## config.mk

```make
export PLATFORM = ihp-sg13g2
export DESIGN_NAME = par_cntr_seq_ctrl
export DESIGN_NICKNAME = d
export VERILOG_FILES = /design/src/rtl/par_cntr_seq_ctrl_pkg.sv /design/src/rtl/par_cntr_rep_tracker.sv /design/src/rtl/par_cntr_seq_ctrl.sv
export SDC_FILE = /design/constraint.sdc
export NUM_CORES = 1
export LEC_CHECK = 0
export BUFFER_PORTS_ARGS = -buffer_cell sg13g2_buf_2
export CAP_MARGIN = 10
export CORE_MARGIN = 22
export CORE_UTILIZATION = 44
export CTS_CLUSTER_DIAMETER = 50
export DETAILED_ROUTE_END_ITERATION = 6
export PLACE_DENSITY = 0.71
export SLEW_MARGIN = 20
export SYNTH_ARGS = -nofsm -noshare
export SYNTH_HDL_FRONTEND = slang
export SYNTH_SLANG_ARGS = --single-unit
```

## constraint.sdc

```tcl
create_clock -name clk -period 1.85 [get_ports clk]
set_input_delay 0.2775 -clock clk [delete_from_list [all_inputs] [get_ports clk]]
set_output_delay 0.2775 -clock clk [all_outputs]
set_load 0.1 [all_outputs]
```

## src/rtl/par_cntr_seq_ctrl_pkg.sv

```systemverilog
// par_cntr_seq_ctrl_pkg: shared state encoding and width defaults for the counter sequencer
package par_cntr_seq_ctrl_pkg;
   localparam int CNT_W_DEF = 4;
   localparam int REP_W_DEF = 8;
   localparam logic [CNT_W_DEF-1:0] CNT_MAX = '1;
   typedef enum logic [1:0] {IDLE, LOAD, RUN} state_e;
endpackage

```

## src/rtl/par_cntr_rep_tracker.sv

```systemverilog
// par_cntr_rep_tracker: counts rollovers against the latched repetition count
import par_cntr_seq_ctrl_pkg::*;
module par_cntr_rep_tracker #(
   parameter int REP_W = REP_W_DEF
) (
   input  logic             clk,
   input  logic             rstn,
   input  logic             start_i,
   input  logic             roll_i,
   input  logic [REP_W-1:0] reps_i,
   output logic             last_o
);
   logic [REP_W-1:0] reps_q, rep_q;
   // one extra bit keeps rep_q+1 from wrapping when reps is all-ones
   assign last_o = ({1'b0, rep_q} + (REP_W+1)'(1)) >= {1'b0, reps_q};
   always_ff @(posedge clk) begin
      if (!rstn) begin
         reps_q <= '0;
         rep_q  <= '0;
      end else if (start_i) begin
         reps_q <= (reps_i == '0) ? REP_W'(1) : reps_i;
         rep_q  <= '0;
      end else if (roll_i) begin
         rep_q <= last_o ? '0 : rep_q + REP_W'(1);
      end
   end
endmodule

```

## src/rtl/par_cntr_seq_ctrl.sv

```systemverilog
// par_cntr_seq_ctrl: drives a loadable counter through preload..max intervals,
// reloading on carry and reporting rollovers as tick/done pulses
import par_cntr_seq_ctrl_pkg::*;
module par_cntr_seq_ctrl #(
   parameter int CNT_W = CNT_W_DEF,
   parameter int REP_W = REP_W_DEF
) (
   input  logic             clk,
   input  logic             rstn,
   input  logic             cfg_valid,
   output logic             cfg_ready,
   input  logic [CNT_W-1:0] cfg_preload,
   input  logic [REP_W-1:0] cfg_reps,
   input  logic             cfg_periodic,
   input  logic             abort,
   output logic             cntr_load,
   output logic             cntr_en,
   output logic [CNT_W-1:0] cntr_i,
   input  logic             cntr_carry,
   output logic             tick,
   output logic             done,
   output logic             busy
);
   state_e           state_q, state_d;
   logic [CNT_W-1:0] preload_q;
   logic             periodic_q, tick_q, done_q, last, accept, roll;
   assign accept    = cfg_valid && state_q == IDLE;
   assign roll      = state_q == RUN && cntr_carry && !abort;
   // load/en stay combinational so the reload lands in the carry cycle itself
   assign cntr_load = (state_q == LOAD && !abort) || (roll && (!last || periodic_q));
   assign cntr_en   = state_q == RUN && !cntr_carry && !abort;
   assign cntr_i    = preload_q;
   assign cfg_ready = state_q == IDLE;
   assign busy      = state_q != IDLE;
   assign tick      = tick_q;
   assign done      = done_q;
   assign state_d   = accept                          ? LOAD :
                      (state_q != IDLE && abort)      ? IDLE :
                      (state_q == LOAD)               ? RUN  :
                      (roll && last && !periodic_q)   ? IDLE : state_q;
   always_ff @(posedge clk) begin
      if (!rstn) begin
         state_q    <= IDLE;
         preload_q  <= '0;
         periodic_q <= 1'b0;
         tick_q     <= 1'b0;
         done_q     <= 1'b0;
      end else begin
         state_q <= state_d;
         tick_q  <= roll;
         done_q  <= roll && last;
         if (accept) begin
            preload_q  <= cfg_preload;
            periodic_q <= cfg_periodic;
         end
      end
   end
   par_cntr_rep_tracker #(.REP_W(REP_W)) u_reps (
      .clk    (clk),
      .rstn   (rstn),
      .start_i(accept),
      .roll_i (roll),
      .reps_i (cfg_reps),
      .last_o (last)
   );
endmodule

```

**After elaboration in Yosys (flattened, before gate mapping)**

Cells that the tools add are included.

- Eq/ne operators: 2
- Bitwise gates (word level): 1
- $lt $le $gt $ge: 1
- Mux-type cells: 6
- $add $sub $neg: 2
- Reductions and logical operators: 23

Operators by type and width:

| cell | number |
|---|---|
| two-way mux 8 bit | 2 |
| logical AND 1 bit | 10 |
| adder 8 x 1 -> 9 bit, second input constant | 1 |
| >= comparator 9 x 8 -> 1 bit | 1 |
| adder 8 x 1 -> 8 bit, second input constant | 1 |
| zero test 8 bit | 1 |
| zero test 1 bit | 4 |
| two-way mux 2 bit | 2 |
| nonzero test 2 bit | 2 |
| nonzero test 4 bit | 1 |
| OR reduction 3 bit | 1 |
| equality test 2 x 1 -> 1 bit, second input constant | 1 |
| equality test 2 bit, second input constant | 1 |
| zero test 2 bit | 1 |
| logical OR 1 bit | 2 |
| two-way mux 1 bit | 2 |
| OR reduction 2 bit | 1 |
| NOT 1 bit | 1 |

- Input bits: 18
- Output and inout bits: 10
- Flip-flop bits (word level): 25

**Logic depth before layout (Yosys ltp)**

Gate-level depths: netlist of the first run.

- Depth in word-level cells: 9
- Mapped depth: 9
- Depth with buffers taken out: 7

**Hierarchy**

Synthesis of the first run repeated with hierarchy kept, for this count alone.

- Cell total of the unflattened synthesis: 184
- Area total of the unflattened synthesis: 2756.0 um^2

By module, submodules not included:

| module | area an instance (um^2) | instances | seq. area each (um^2) | cells an instance |
|---|---|---|---|---|
| par_cntr_rep_tracker | 1981.2 | 1 | 783.8 | 139 |
| par_cntr_seq_ctrl | 774.7 | 1 | 440.9 | 45 |

**Worst setup path after synthesis of the first run**

Ideal clock, no wire load.

- Path kind: register to output
- Start: register u_reps.rep_q[1]
- End: output port cntr_load
- Setup slack: -288 ps
- Stages on the path, launching flop included: 10
- Data arrival time: 1860 ps
- Required time: 1572 ps
- Cell sequence: dfrbpq_1 nand3_1 buf_4 or2_1 a221oi_1 o21ai_1 a22oi_1 buf_4 nor2_1 o21ai_1

- Word-level cells in the longest chain between the ends: 6

RTL lines:

| item | line | source |
|---|---|---|
| from (decl) | par_cntr_rep_tracker.sv:13 | `logic [REP_W-1:0] reps_q, rep_q;` |
| from (signal assigned) | par_cntr_rep_tracker.sv:24 | `rep_q <= last_o ? '0 : rep_q + REP_W'(1);` |
| adder 8 x 1 -> 9 bit | par_cntr_rep_tracker.sv:15 | `assign last_o = ({1'b0, rep_q} + (REP_W+1)'(1)) >= {1'b0, reps_q};` |
| >= comparator 9 x 8 -> 1 bit | par_cntr_rep_tracker.sv:15 |  |
| zero test 1 bit | par_cntr_seq_ctrl.sv:30 | `assign cntr_load = (state_q == LOAD && !abort) \|\| (roll && (!last \|\| periodic_q));` |
| logical OR 1 bit | par_cntr_seq_ctrl.sv:30 |  |
| logical AND 1 bit | par_cntr_seq_ctrl.sv:30 |  |
| logical OR 1 bit | par_cntr_seq_ctrl.sv:30 |  |
| to (decl) | par_cntr_seq_ctrl.sv:16 | `output logic cntr_load,` |

Every way passes these cells.

**Worst setup path in the final report of the first run**

- Start: register u_reps.rep_q[2]
- End: output port cntr_load

The elaborated chain is that of the path after synthesis.

==> flow_metrics.tcl, run 1 <==
set metrics [dict create \
    cts_buffer_depth 2 \
    die-area_sq_mm 0.0150 \
    antenna_found_initial 0 \
    path_class "register to output pin" \
    num_rows 20 \
    drv_fanout 0 \
    synth_commonest_cells "nand2_1 (27), a21oi_1 (26), dfrbpq_1 (25), nor2_1 (15), o21ai_1 (15)" \
    required_ns 1.57 \
    dp_hpwl_um 4120 \
    io_buffers 27 \
    hold_start "abort" \
    worstSetupStartpointType "register" \
    ant_nets 0 \
    whs_endpoint "state_q[1]$_SDFFE_PP0P_" \
    holdPathStages 2 \
    core-area_sq_mm 0.00591 \
    synth.top_cell.area_share_pct 45.1 \
    whs_ns 0.230 \
    wirelength_um 5410 \
    cts-root-buf "buf_4" \
    io_pins 28 \
    wl_metal3_um 2470 \
    yosysTopAreaCell "dfrbpq_1" \
    tightest_slew_ns 0.229 \
    rsz0062_at_grt "yes" \
    die_h_um 123 \
    max_stage_delay_ns 0.20 \
    p_leak_nw 168 \
    violations "negative setup slack" \
    finish.utilization_pct 58.2 \
    hold_buffers 0 \
    timing.final.crit_share_pct 100 \
    relSlewSlack_pct 90.9 \
    cp-end-kind "output pin" \
    path_cells "nand3_1 -> buf_2 -> buf_8 -> or2_1 -> a221oi_1 -> o21ai_1 -> a22oi_1 -> nor2_1 -> o21ai_1 -> buf_16" \
    cts_tree "built" \
    ys_top_cells_by_area "dfrbpq_1 (45%), a21oi_1 (8.7%), nand2_1 (7.2%), o21ai_1 (5.0%), nand3_1 (4.7%)" \
    first_global_vias 1521 \
    grt_use_total_pct 4.94 \
    cap_violations 0 \
    grt_max_degree 9 \
    clk_latency_ns 0.19 \
    cpMaxStageDelayCell "dfrbpq_2" \
    status "complete, but fails checks" \
    drt_iter0_markers 72 \
    htree_num_levels 2 \
    wl_metal4_um 249 \
    r2r-start "u_reps.rep_q[2]$_SDFFE_PP0P_" \
    grt_pass1_wl_um 8750 \
    hold_viol_final 0 \
    r2r_end "u_reps.rep_q[7]$_SDFFE_PP0P_" \
    arrival_ns 1.58 \
    via_count 1571 \
    start_util_pct 45.9 \
    route.detailed.drc 0 \
    clock.fmax_mhz 539 \
    syn_area_sq_mm 0.00272 \
    tap-cell-count 0 \
    wl_per_cell_um 19.9 \
    pre_cts_ws_ns 0.0810 \
    via_per_inst 5.78 \
    grt.overflow.total 0 \
    critPathMaxFanout 4 \
    hold_class "input port to register" \
    vdd_drop_max_v 0.00467 \
    diodes 0 \
    fin_ws_ns -0.00465 \
    gp_congestion 0.546 \
    stdcell_count 272 \
    clkSlewWorstSetupHoldPaths_ns 0.05 \
    ys_warn_count 1 \
    synth.most_common_cell "nand2_1" \
    reg2reg_depth 11 \
    numCtsBuffers 5 \
    synth_cell_types 27 \
    drive_gt1_share_pct 17.3 \
    syn_to_final_growth_pct 26.8 \
    wl_metal2_um 2690 \
    syn_inst 190 \
    slew_violations 0 \
    min_period_ns 1.85 \
    power.density_mw_per_mm2 326 \
    fin_nets 289 \
    fin_worst_skew_ns 0.00336 \
    clock_sinks 25 \
    yosys_register_bits 25 \
    cp_common_cell "o21ai_1" \
    dieWidth_um 123 \
    setup_violations 1 \
    setup_tns_ns -0.00465 \
    first_pass_iters 4 \
    ys.flop_type "dfrbpq_1" \
    placed_cells_incl_taps 248 \
    syn_avg_cell_area_sq_um 14.3 \
    ys_seq_area_share_pct 45.1 \
    r2r_slack_ns 0.26 \
]
==> cell type report <==
type | count | area, sq um
multi-input cells | 143 | 1340
clock inverters | 3 | 16.3
tie cells | 25 | 181
inverters | 11 | 59.9
clock buffers | 5 | 72.6
repair buffers | 60 | 546
fillers | 341 | 2470
flip-flops and latches | 25 | 1230
==> metal layers <==
metal	part of all wire [%]	global-route usage, %	vias to the layer above
Metal1	-	-	821
Metal3	46	8.08	56
Metal2	50	12.1	694
Metal4	4.6	0.0615	0
Metal5	0	0	-
==> critical path, delay by kind of cell (launching register included) <==
kind	cells	cell delay (ns)
AND/OR/NAND/NOR	3	0.27
flip-flops	1	0.20
buffers and inverters	3	0.35
AO/OA/AOI/OAI	4	0.55
==> cell usage in the layout (no fill, tap or decap), drive strengths merged, types with 3 or more instances in the layout <==
| cell | netlist | routed |
|---|---|---|
| o21ai | 15 | 15 |
| xnor2 | 3 | 3 |
| inv | 11 | 14 |
| dfrbpq | 25 | 25 |
| a21oi | 26 | 26 |
| nor3 | 12 | 12 |
| buf | 10 | 65 |
| nand2b | 3 | 3 |
| a221oi | 4 | 4 |
| nor2 | 15 | 15 |
| or2 | 3 | 3 |
| nor4 | 5 | 5 |
| nand2 | 27 | 27 |
| nand3 | 14 | 14 |
| a21o | 3 | 3 |
| tiehi | 1 | 25 |
| a22oi | 3 | 3 |
| nand4 | 3 | 3 |
==> worst max path at each step <==
stage               cells after the start         to  slack (ns)                         start
finish                                 10  cntr_load      -0.005  u_reps.rep_q[2]$_SDFFE_PP0P_
global route                           10  cntr_load       -0.12  u_reps.rep_q[2]$_SDFFE_PP0P_
CTS                                     8  cntr_load       0.006  u_reps.rep_q[3]$_SDFFE_PP0P_
detailed placement                      9  cntr_load        0.08  u_reps.rep_q[2]$_SDFFE_PP0P_
global placement                        9  cntr_load        0.13  u_reps.rep_q[2]$_SDFFE_PP0P_
floorplan                               9  cntr_load       -0.25  u_reps.rep_q[2]$_SDFFE_PP0P_
==> where the power goes <==
| group | total [mW] | internal, mW | switching, mW |
|---|---|---|---|
| clock | 0.222 | 0.105 | 0.117 |
| sequential | 0.763 | 0.752 | 0.0104 |
| combinational | 0.138 | 0.0440 | 0.0941 |
==> sequential cells by signal, summed over array words and instances, names as in the netlist <==
signal and cells:
u_reps.rep_q 8, u_reps.reps_q 8, cntr_i 4, state_q 2
done 1, periodic_q 1, tick 1
==> per-stage QoR <==
stage,cell area [sq um],power [mW]
floorplan,2900,0.864
finish,3440,1.12
global placement,3200,0.907
CTS,3380,1.13
detailed placement,3200,0.908
global route,3440,1.17
==> cell families (layout without fill, tap and decap cells) <==
logic type,after synthesis,count (layout),synth area share (%)
and+or+nand+nor,89,89,28.6
AOI/OAI and AO/OA,51,51,18.4
DFF,25,25,45.1
buffers and inverters,21,79,6.01
xor gates and xnor gates,3,3,1.60
other,1,25,0.267
==> what timing repair did <==
item	4_1_cts	5_1_grt
setup buffers	12	4
endpoints found under the setup margin	1	1
pin swaps	3	9
gates cloned	0	0
gates resized for setup	1	8
No activity file was read; power rests on OpenSTA's default activity.
==> run 2: changes to the inputs <==
--- a/config.mk
+++ b/config.mk
@@ -11,8 +11,7 @@
 export CORE_UTILIZATION = 44
 export CTS_CLUSTER_DIAMETER = 50
 export DETAILED_ROUTE_END_ITERATION = 6
-export PLACE_DENSITY = 0.71
-export SLEW_MARGIN = 20
+export PLACE_DENSITY = 0.66
 export SYNTH_ARGS = -nofsm -noshare
 export SYNTH_HDL_FRONTEND = slang
 export SYNTH_SLANG_ARGS = --single-unit
==> run 2 against run 1 <==
The flow now finishes without violations. Die area stayed put. Non-clock buffer count shrank 2. First-iteration DRC count increased by 57%. Power up 0.80%.
==> flow_metrics.tcl, run 2 (synthesis results as in run 1) <==
set metrics [dict create \
    status "complete, no violations" \
    grt_max_degree 9 \
    drv_fanout 0 \
    r2r-start "u_reps.rep_q[0]$_SDFFE_PP0P_" \
    drive_gt1_share_pct 15.6 \
    io_pins 28 \
    clock_sinks 25 \
    path_class "register to output pin" \
    wl_per_cell_um 20.1 \
    wl_metal3_um 2550 \
    cap_violations 0 \
    dp_hpwl_um 4030 \
    grt.overflow.total 0 \
    tightest_slew_ns 0.219 \
    cp_common_cell "a221oi_1" \
    arrival_ns 1.52 \
    cp_top_family "compound AO/OA/AOI/OAI gates" \
    worstSetupStartpointType "register" \
    timing.final.crit_share_pct 97.0 \
    grt_use_total_pct 4.87 \
    crit_start "u_reps.rep_q[0]$_SDFFE_PP0P_" \
    clkSlewWorstSetupHoldPaths_ns 0.05 \
    required_ns 1.57 \
    antenna_found_initial 0 \
    critPathMaxFanout 7 \
    max_stage_delay_ns 0.23 \
    clk_latency_ns 0.20 \
    start_util_pct 45.9 \
    hold_buffers 0 \
    vdd_drop_max_v 0.00304 \
    placed_cells_incl_taps 249 \
    ant_nets 0 \
    die-area_sq_mm 0.0150 \
    rsz0062_at_grt "yes" \
    fin_nets 287 \
    finish.utilization_pct 57.5 \
    power.density_mw_per_mm2 333 \
    first_global_vias 1504 \
    power_mw 1.13 \
    cp_num_buf_inv 2 \
    dieWidth_um 123 \
    hold_class "input port to register" \
    core-area_sq_mm 0.00591 \
    io_buffers 27 \
    path_cells "nand3_1 -> buf_1 -> xnor2_1 -> a221oi_1 -> a221oi_1 -> a22oi_1 -> nor2_1 -> o21ai_1 -> buf_8" \
    p_leak_nw 167 \
    cts_buffer_depth 2 \
    hold_start "abort" \
    min_period_ns 1.79 \
    grt_pass1_wl_um 8550 \
    cts-root-buf "buf_4" \
    wl_metal2_um 2640 \
    setup_violations 0 \
    syn_to_final_growth_pct 25.1 \
    clock.fmax_mhz 557 \
    slew_violations 0 \
    whs_ns 0.231 \
    route.detailed.drc 0 \
    die_h_um 123 \
    cp-end-kind "output pin" \
    via_per_inst 5.68 \
    via_count 1533 \
    wl_metal4_um 235 \
    first_pass_iters 4 \
    htree_num_levels 2 \
    hold_viol_final 0 \
    r2r_slack_ns 0.22 \
    fin_worst_skew_ns 0.00645 \
    top_layer_used "Metal4" \
    final_cell_mix "buf_2 (28), buf_1 (28), nand2_1 (27), a21oi_1 (26), tiehi (25)" \
    numCtsBuffers 5 \
    drt_iter0_markers 113 \
    cts_tree "built" \
    stdcell_count 270 \
    gp_congestion 0.539 \
    cpMaxStageDelayCell "dfrbpq_2" \
    relSlewSlack_pct 91.3 \
    diodes 0 \
    wirelength_um 5420 \
    tap-cell-count 0 \
    num_rows 20 \
]
==> run 2: cell count changes in the layout (fill, tap and decap cells not counted), sizes merged <==
cell,delta
buf,-2
==> run 2: report_power, final <==
| group | switching, mW | internal [mW] | total, mW |
|---|---|---|---|
| Combinational | 0.0949 | 0.0432 | 0.138 |
| Sequential | 0.0105 | 0.752 | 0.762 |
| Clock | 0.127 | 0.105 | 0.232 |
==> run 2: area by class of cell <==
type | count | area (sq um)
inverter | 11 | 59.9
clock buffer | 5 | 72.6
fill | 346 | 2520
sequential | 25 | 1230
clock inverter | 3 | 16.3
timing repair buffer | 58 | 504
multi-input combinational | 143 | 1330
tie | 25 | 181
==> run 2: final timing paths <==
kind / end / cells after the start
worst max register to register: u_reps.rep_q[5]$_SDFFE_PP0P_ / 11
worst min-delay path: state_q[1]$_SDFFE_PP0P_ / 2
worst min register to register: cntr_i[0]$_SDFFE_PN0P_ / 2
worst max-delay path: cntr_load / 9
==> run 2: layer usage <==
layer / GRT usage [%] / vias to the layer above
Metal5: 0 / -
Metal4: 0 / 0
Metal3: 8.35 / 41
Metal2: 11.5 / 671
Metal1: - / 821
==> run 2: what timing repair did <==
item	CTS	global route
endpoints found under the setup margin	1	1
setup buffers	2	11
resized for setup	1	6
pin swaps	1	9
==> run 2: worst register-to-register path, stage delays in order (launching register included) <==
cell and delay, ns:
dfrbpq_2 0.23, nand3_1 0.13, buf_1 0.11, xnor2_1 0.10, a221oi_1 0.16, a221oi_1 0.10, a22oi_1 0.13, buf_1 0.09
buf_1 0.14, buf_1 0.18, o21ai_1 0.08, a21oi_1 0.07
==> run 2: through the flow <==
step           setup slack [ns]  instance area, sq um  setup TNS (ns)
3_3_place_gp              0.160                  3170               0
3_5_place_dp              0.124                  3170               0
5_1_grt                  -0.103                  3400          -0.103
6_report                 0.0553                  3400               0
2_1_floorplan            -0.251                  2900          -0.251
4_1_cts                  0.0317                  3280               0
==> run 3: changes to the inputs <==
--- a/config.mk
+++ b/config.mk
@@ -11,7 +11,8 @@
 export CORE_UTILIZATION = 44
 export CTS_CLUSTER_DIAMETER = 50
 export DETAILED_ROUTE_END_ITERATION = 6
-export PLACE_DENSITY = 0.66
+export PLACE_DENSITY = 0.65
 export SYNTH_ARGS = -nofsm -noshare
 export SYNTH_HDL_FRONTEND = slang
+export SYNTH_HIERARCHICAL = 1
 export SYNTH_SLANG_ARGS = --single-unit
==> run 3 against run 2 <==
The run now ends with negative setup slack unresolved. Cell count increased by 11%. Fmax decreased by 11%. Clock power about the same. Sequential share of layout area decreased by 3.4 points. Register-to-register slack got worse by 0.35 ns. First-iteration DRC count increased by 14%. Routed wire length increased by 18%. Global-route usage increased by 1.1 points. Sequential cell count unchanged. Non-clock buffer count increased by 30. Setup slack got worse by 0.21 ns. Final area increased by 10%. Critical endpoint unchanged. Largest cell class unchanged. Highest routed layer unchanged.
==> flow_metrics.tcl, run 3 <==
set metrics [dict create \
    hold_buffers 0 \
    cap_violations 0 \
    min_period_ns 2.01 \
    grt.overflow.total 0 \
    drt_iter0_markers 129 \
    timing.final.crit_share_pct 109 \
    clock.fmax_mhz 498 \
    grt_max_degree 9 \
    relSlewSlack_pct 90.1 \
    ys_warn_count 4 \
    status "complete, but fails checks" \
    worstSetupStartpointType "register" \
    required_ns 1.57 \
    route.detailed.drc 0 \
    drv_fanout 0 \
    crit_start "u_reps/rep_q[0]$_SDFFE_PP0P_" \
    cp_common_cell "nand2_2" \
    clk_latency_ns 0.20 \
    syn_avg_cell_area_sq_um 15.0 \
    via_count 1718 \
    io_pins 28 \
    tightest_slew_ns 0.249 \
    fin_worst_skew_ns 0.00656 \
    wirelength_um 6420 \
    core-area_sq_mm 0.00595 \
    arrival_ns 1.73 \
    cts_tree "built" \
    wl_per_cell_um 21.5 \
    yosys.area_share.simple_pct 30.1 \
    first_global_vias 1635 \
    synth_cell_types 33 \
    slew_violations 0 \
    stdcell_count 299 \
    final_cell_mix "buf_1 (46), buf_2 (41), o21ai_1 (25), tiehi (25), dfrbpq_1 (20)" \
    ant_nets 0 \
    mostFrequentLayoutCell "buf_1" \
    p_leak_nw 158 \
    r2r-start "u_reps/rep_q[0]$_SDFFE_PP0P_" \
    clock_sinks 25 \
    ys_seq_area_share_pct 44.4 \
    antenna_found_initial 0 \
    r2r_slack_ns -0.13 \
    path_class "register to output pin" \
    hold_class "input port to register" \
    path_cells "and4_2 -> nand3_1 -> buf_2 -> buf_1 -> xnor2_1 -> o21ai_1 -> and3_1 -> nand2_2 -> nand2_2 -> a21o_1 -> nand2b_1 -> a21o_2 -> buf_16" \
    first_pass_iters 4 \
    yosysTopAreaCell "dfrbpq_1" \
    cp-end-kind "output pin" \
    numCtsBuffers 5 \
    power_frac_clock_pct 19.2 \
    ys.flop_type "dfrbpq_1" \
    switchingPower_mw 0.259 \
    max_stage_delay_ns 0.21 \
    synth_comb_area_leader "simple AND/OR/NAND/NOR gates" \
    whs_ns 0.231 \
    ff_latch_area_sq_mm 0.00123 \
    synth_xor_area_share_pct 1.58 \
    wl_metal3_um 2420 \
    switching_share_pct 21.5 \
    dieWidth_um 123 \
    cts_buffer_depth 2 \
    crit_path_end "cntr_load" \
    power.density_mw_per_mm2 321 \
    tap-cell-count 0 \
    clkSlewWorstSetupHoldPaths_ns 0.05 \
    io_buffers 27 \
    violations "negative setup slack" \
    gp_congestion 0.517 \
    cts-root-buf "buf_4" \
    fin_ws_ns -0.158 \
    drive_gt1_share_pct 22.7 \
    hold_viol_final 0 \
    die_h_um 123 \
    synth.top_cell.area_share_pct 44.4 \
    dp_hpwl_um 4560 \
    seqPwrFrac_pct 63.5 \
    vdd_drop_max_v 0.00664 \
    r2r_end "state_q[1]$_SDFFE_PP0P_" \
    syn_area_sq_mm 0.00276 \
    rsz0062_at_grt "yes" \
    synth_compound_area_share_pct 15.3 \
    place_area_sq_mm 0.00328 \
    filler_cell_count 315 \
    synth_commonest_cells "dfrbpq_1 (25), o21ai_1 (25), inv_1 (14), nand2_1 (14), a21oi_1 (13)" \
    syn_inst 184 \
    grt_use_total_pct 5.92 \
    cpMaxStageDelayCell "dfrbpq_2" \
    ys_top_cells_by_area "dfrbpq_1 (44%), o21ai_1 (8.2%), a21oi_1 (4.3%), nand4_1 (4.0%), nand2_1 (3.7%)" \
    multi_input_area_sq_mm 0.00141 \
    critPathMaxFanout 4 \
    power_frac_comb_pct 17.2 \
    htree_num_levels 2 \
    num_rows 20 \
    reg2reg_depth 19 \
    wl_metal4_um 468 \
    syn_to_final_growth_pct 36.2 \
    placed_cells_incl_taps 247 \
    synthMuxAreaShare_pct 3.29 \
    via_per_inst 5.75 \
    grt_pass1_wl_um 10200 \
    fin_nets 316 \
    setup_violations 3 \
    die-area_sq_mm 0.0152 \
    diodes 0 \
    yosys_register_bits 25 \
    internal_power_mw 0.947 \
    wl_metal2_um 3540 \
    fin_area_sq_mm 0.00375 \
    start_util_pct 46.3 \
]
-- run 3: kinds of logic after synthesis --
kind of cell           Yosys count
AND/OR/NAND/NOR                 86
AO/OA/AOI/OAI                   44
flip-flops                      25
buffers and inverters           19
multiplexers                     5
XOR/XNOR                         3
other                            2
-- run 3: worst min path at each step --
stage / startpoint / endpoint / slack (ns) / depth (start not counted)
floorplan: periodic_q$_SDFFE_PN0P_ / periodic_q$_SDFFE_PN0P_ / 0.27 / 2
global placement: cntr_i[3]$_SDFFE_PN0P_ / cntr_i[3]$_SDFFE_PN0P_ / 0.28 / 2
detailed placement: periodic_q$_SDFFE_PN0P_ / periodic_q$_SDFFE_PN0P_ / 0.29 / 2
CTS: abort / state_q[1]$_SDFFE_PP0P_ / 0.23 / 2
global route: abort / state_q[1]$_SDFFE_PP0P_ / 0.21 / 2
finish: abort / state_q[1]$_SDFFE_PP0P_ / 0.23 / 2
-- run 3: worst max-delay path, delay by kind of cell, from the launching register on --
kind,cells,cell delay (ns)
DFF,1,0.21
buffers and inverters,3,0.28
AOI/OAI and AO/OA,3,0.30
xor gates and xnor gates,1,0.12
and+or+nand+nor,6,0.63
-- run 3: layout make-up --
class / instances / share of cell area, %
multi-input combinational: 138 / 37.6
timing repair buffer: 88 / 20.0
sequential: 25 / 32.9
tie: 25 / 4.83
inverter: 15 / 2.37
clock buffer: 5 / 1.93
clock inverter: 3 / 0.435
-- run 3: power groups by stage --
stage	sequential, mW	combinational (mW)	clock [mW]
2_1_floorplan	0.791	0.0980	0
3_3_place_gp	0.775	0.164	0
3_5_place_dp	0.776	0.167	0
4_1_cts	0.766	0.208	0.239
5_1_grt	0.766	0.226	0.260
6_report	0.766	0.208	0.232
-- run 3: timing repair --
item / 4_1_cts / 5_1_grt
setup endpoints to repair: 1 / 4
setup buffers: 44 / 11
pin swaps: 10 / 9
resized for setup: 9 / 17
endpoints found under the hold margin: 0 / 0
-- run 3: per-layer routing --
metal	track usage [%]	part of all wire, %	up-vias
Metal2	16.6	55	758
Metal4	0.275	7.3	0
Metal3	8.00	38	92
Metal5	0	0	-
Metal1	-	-	868
-- run 3: per-stage QoR --
step	setup TNS [ns]	total power, mW	setup WS (ns)	util (%)
6_report	-0.331	1.21	-0.158	63.1
5_1_grt	-0.673	1.25	-0.265	63.1
4_1_cts	-0.411	1.21	-0.131	62.4
3_5_place_dp	-0.00758	0.943	-0.00758	55.2
3_3_place_gp	0	0.938	0.0630	55.2
2_1_floorplan	0	0.889	0.0170	-
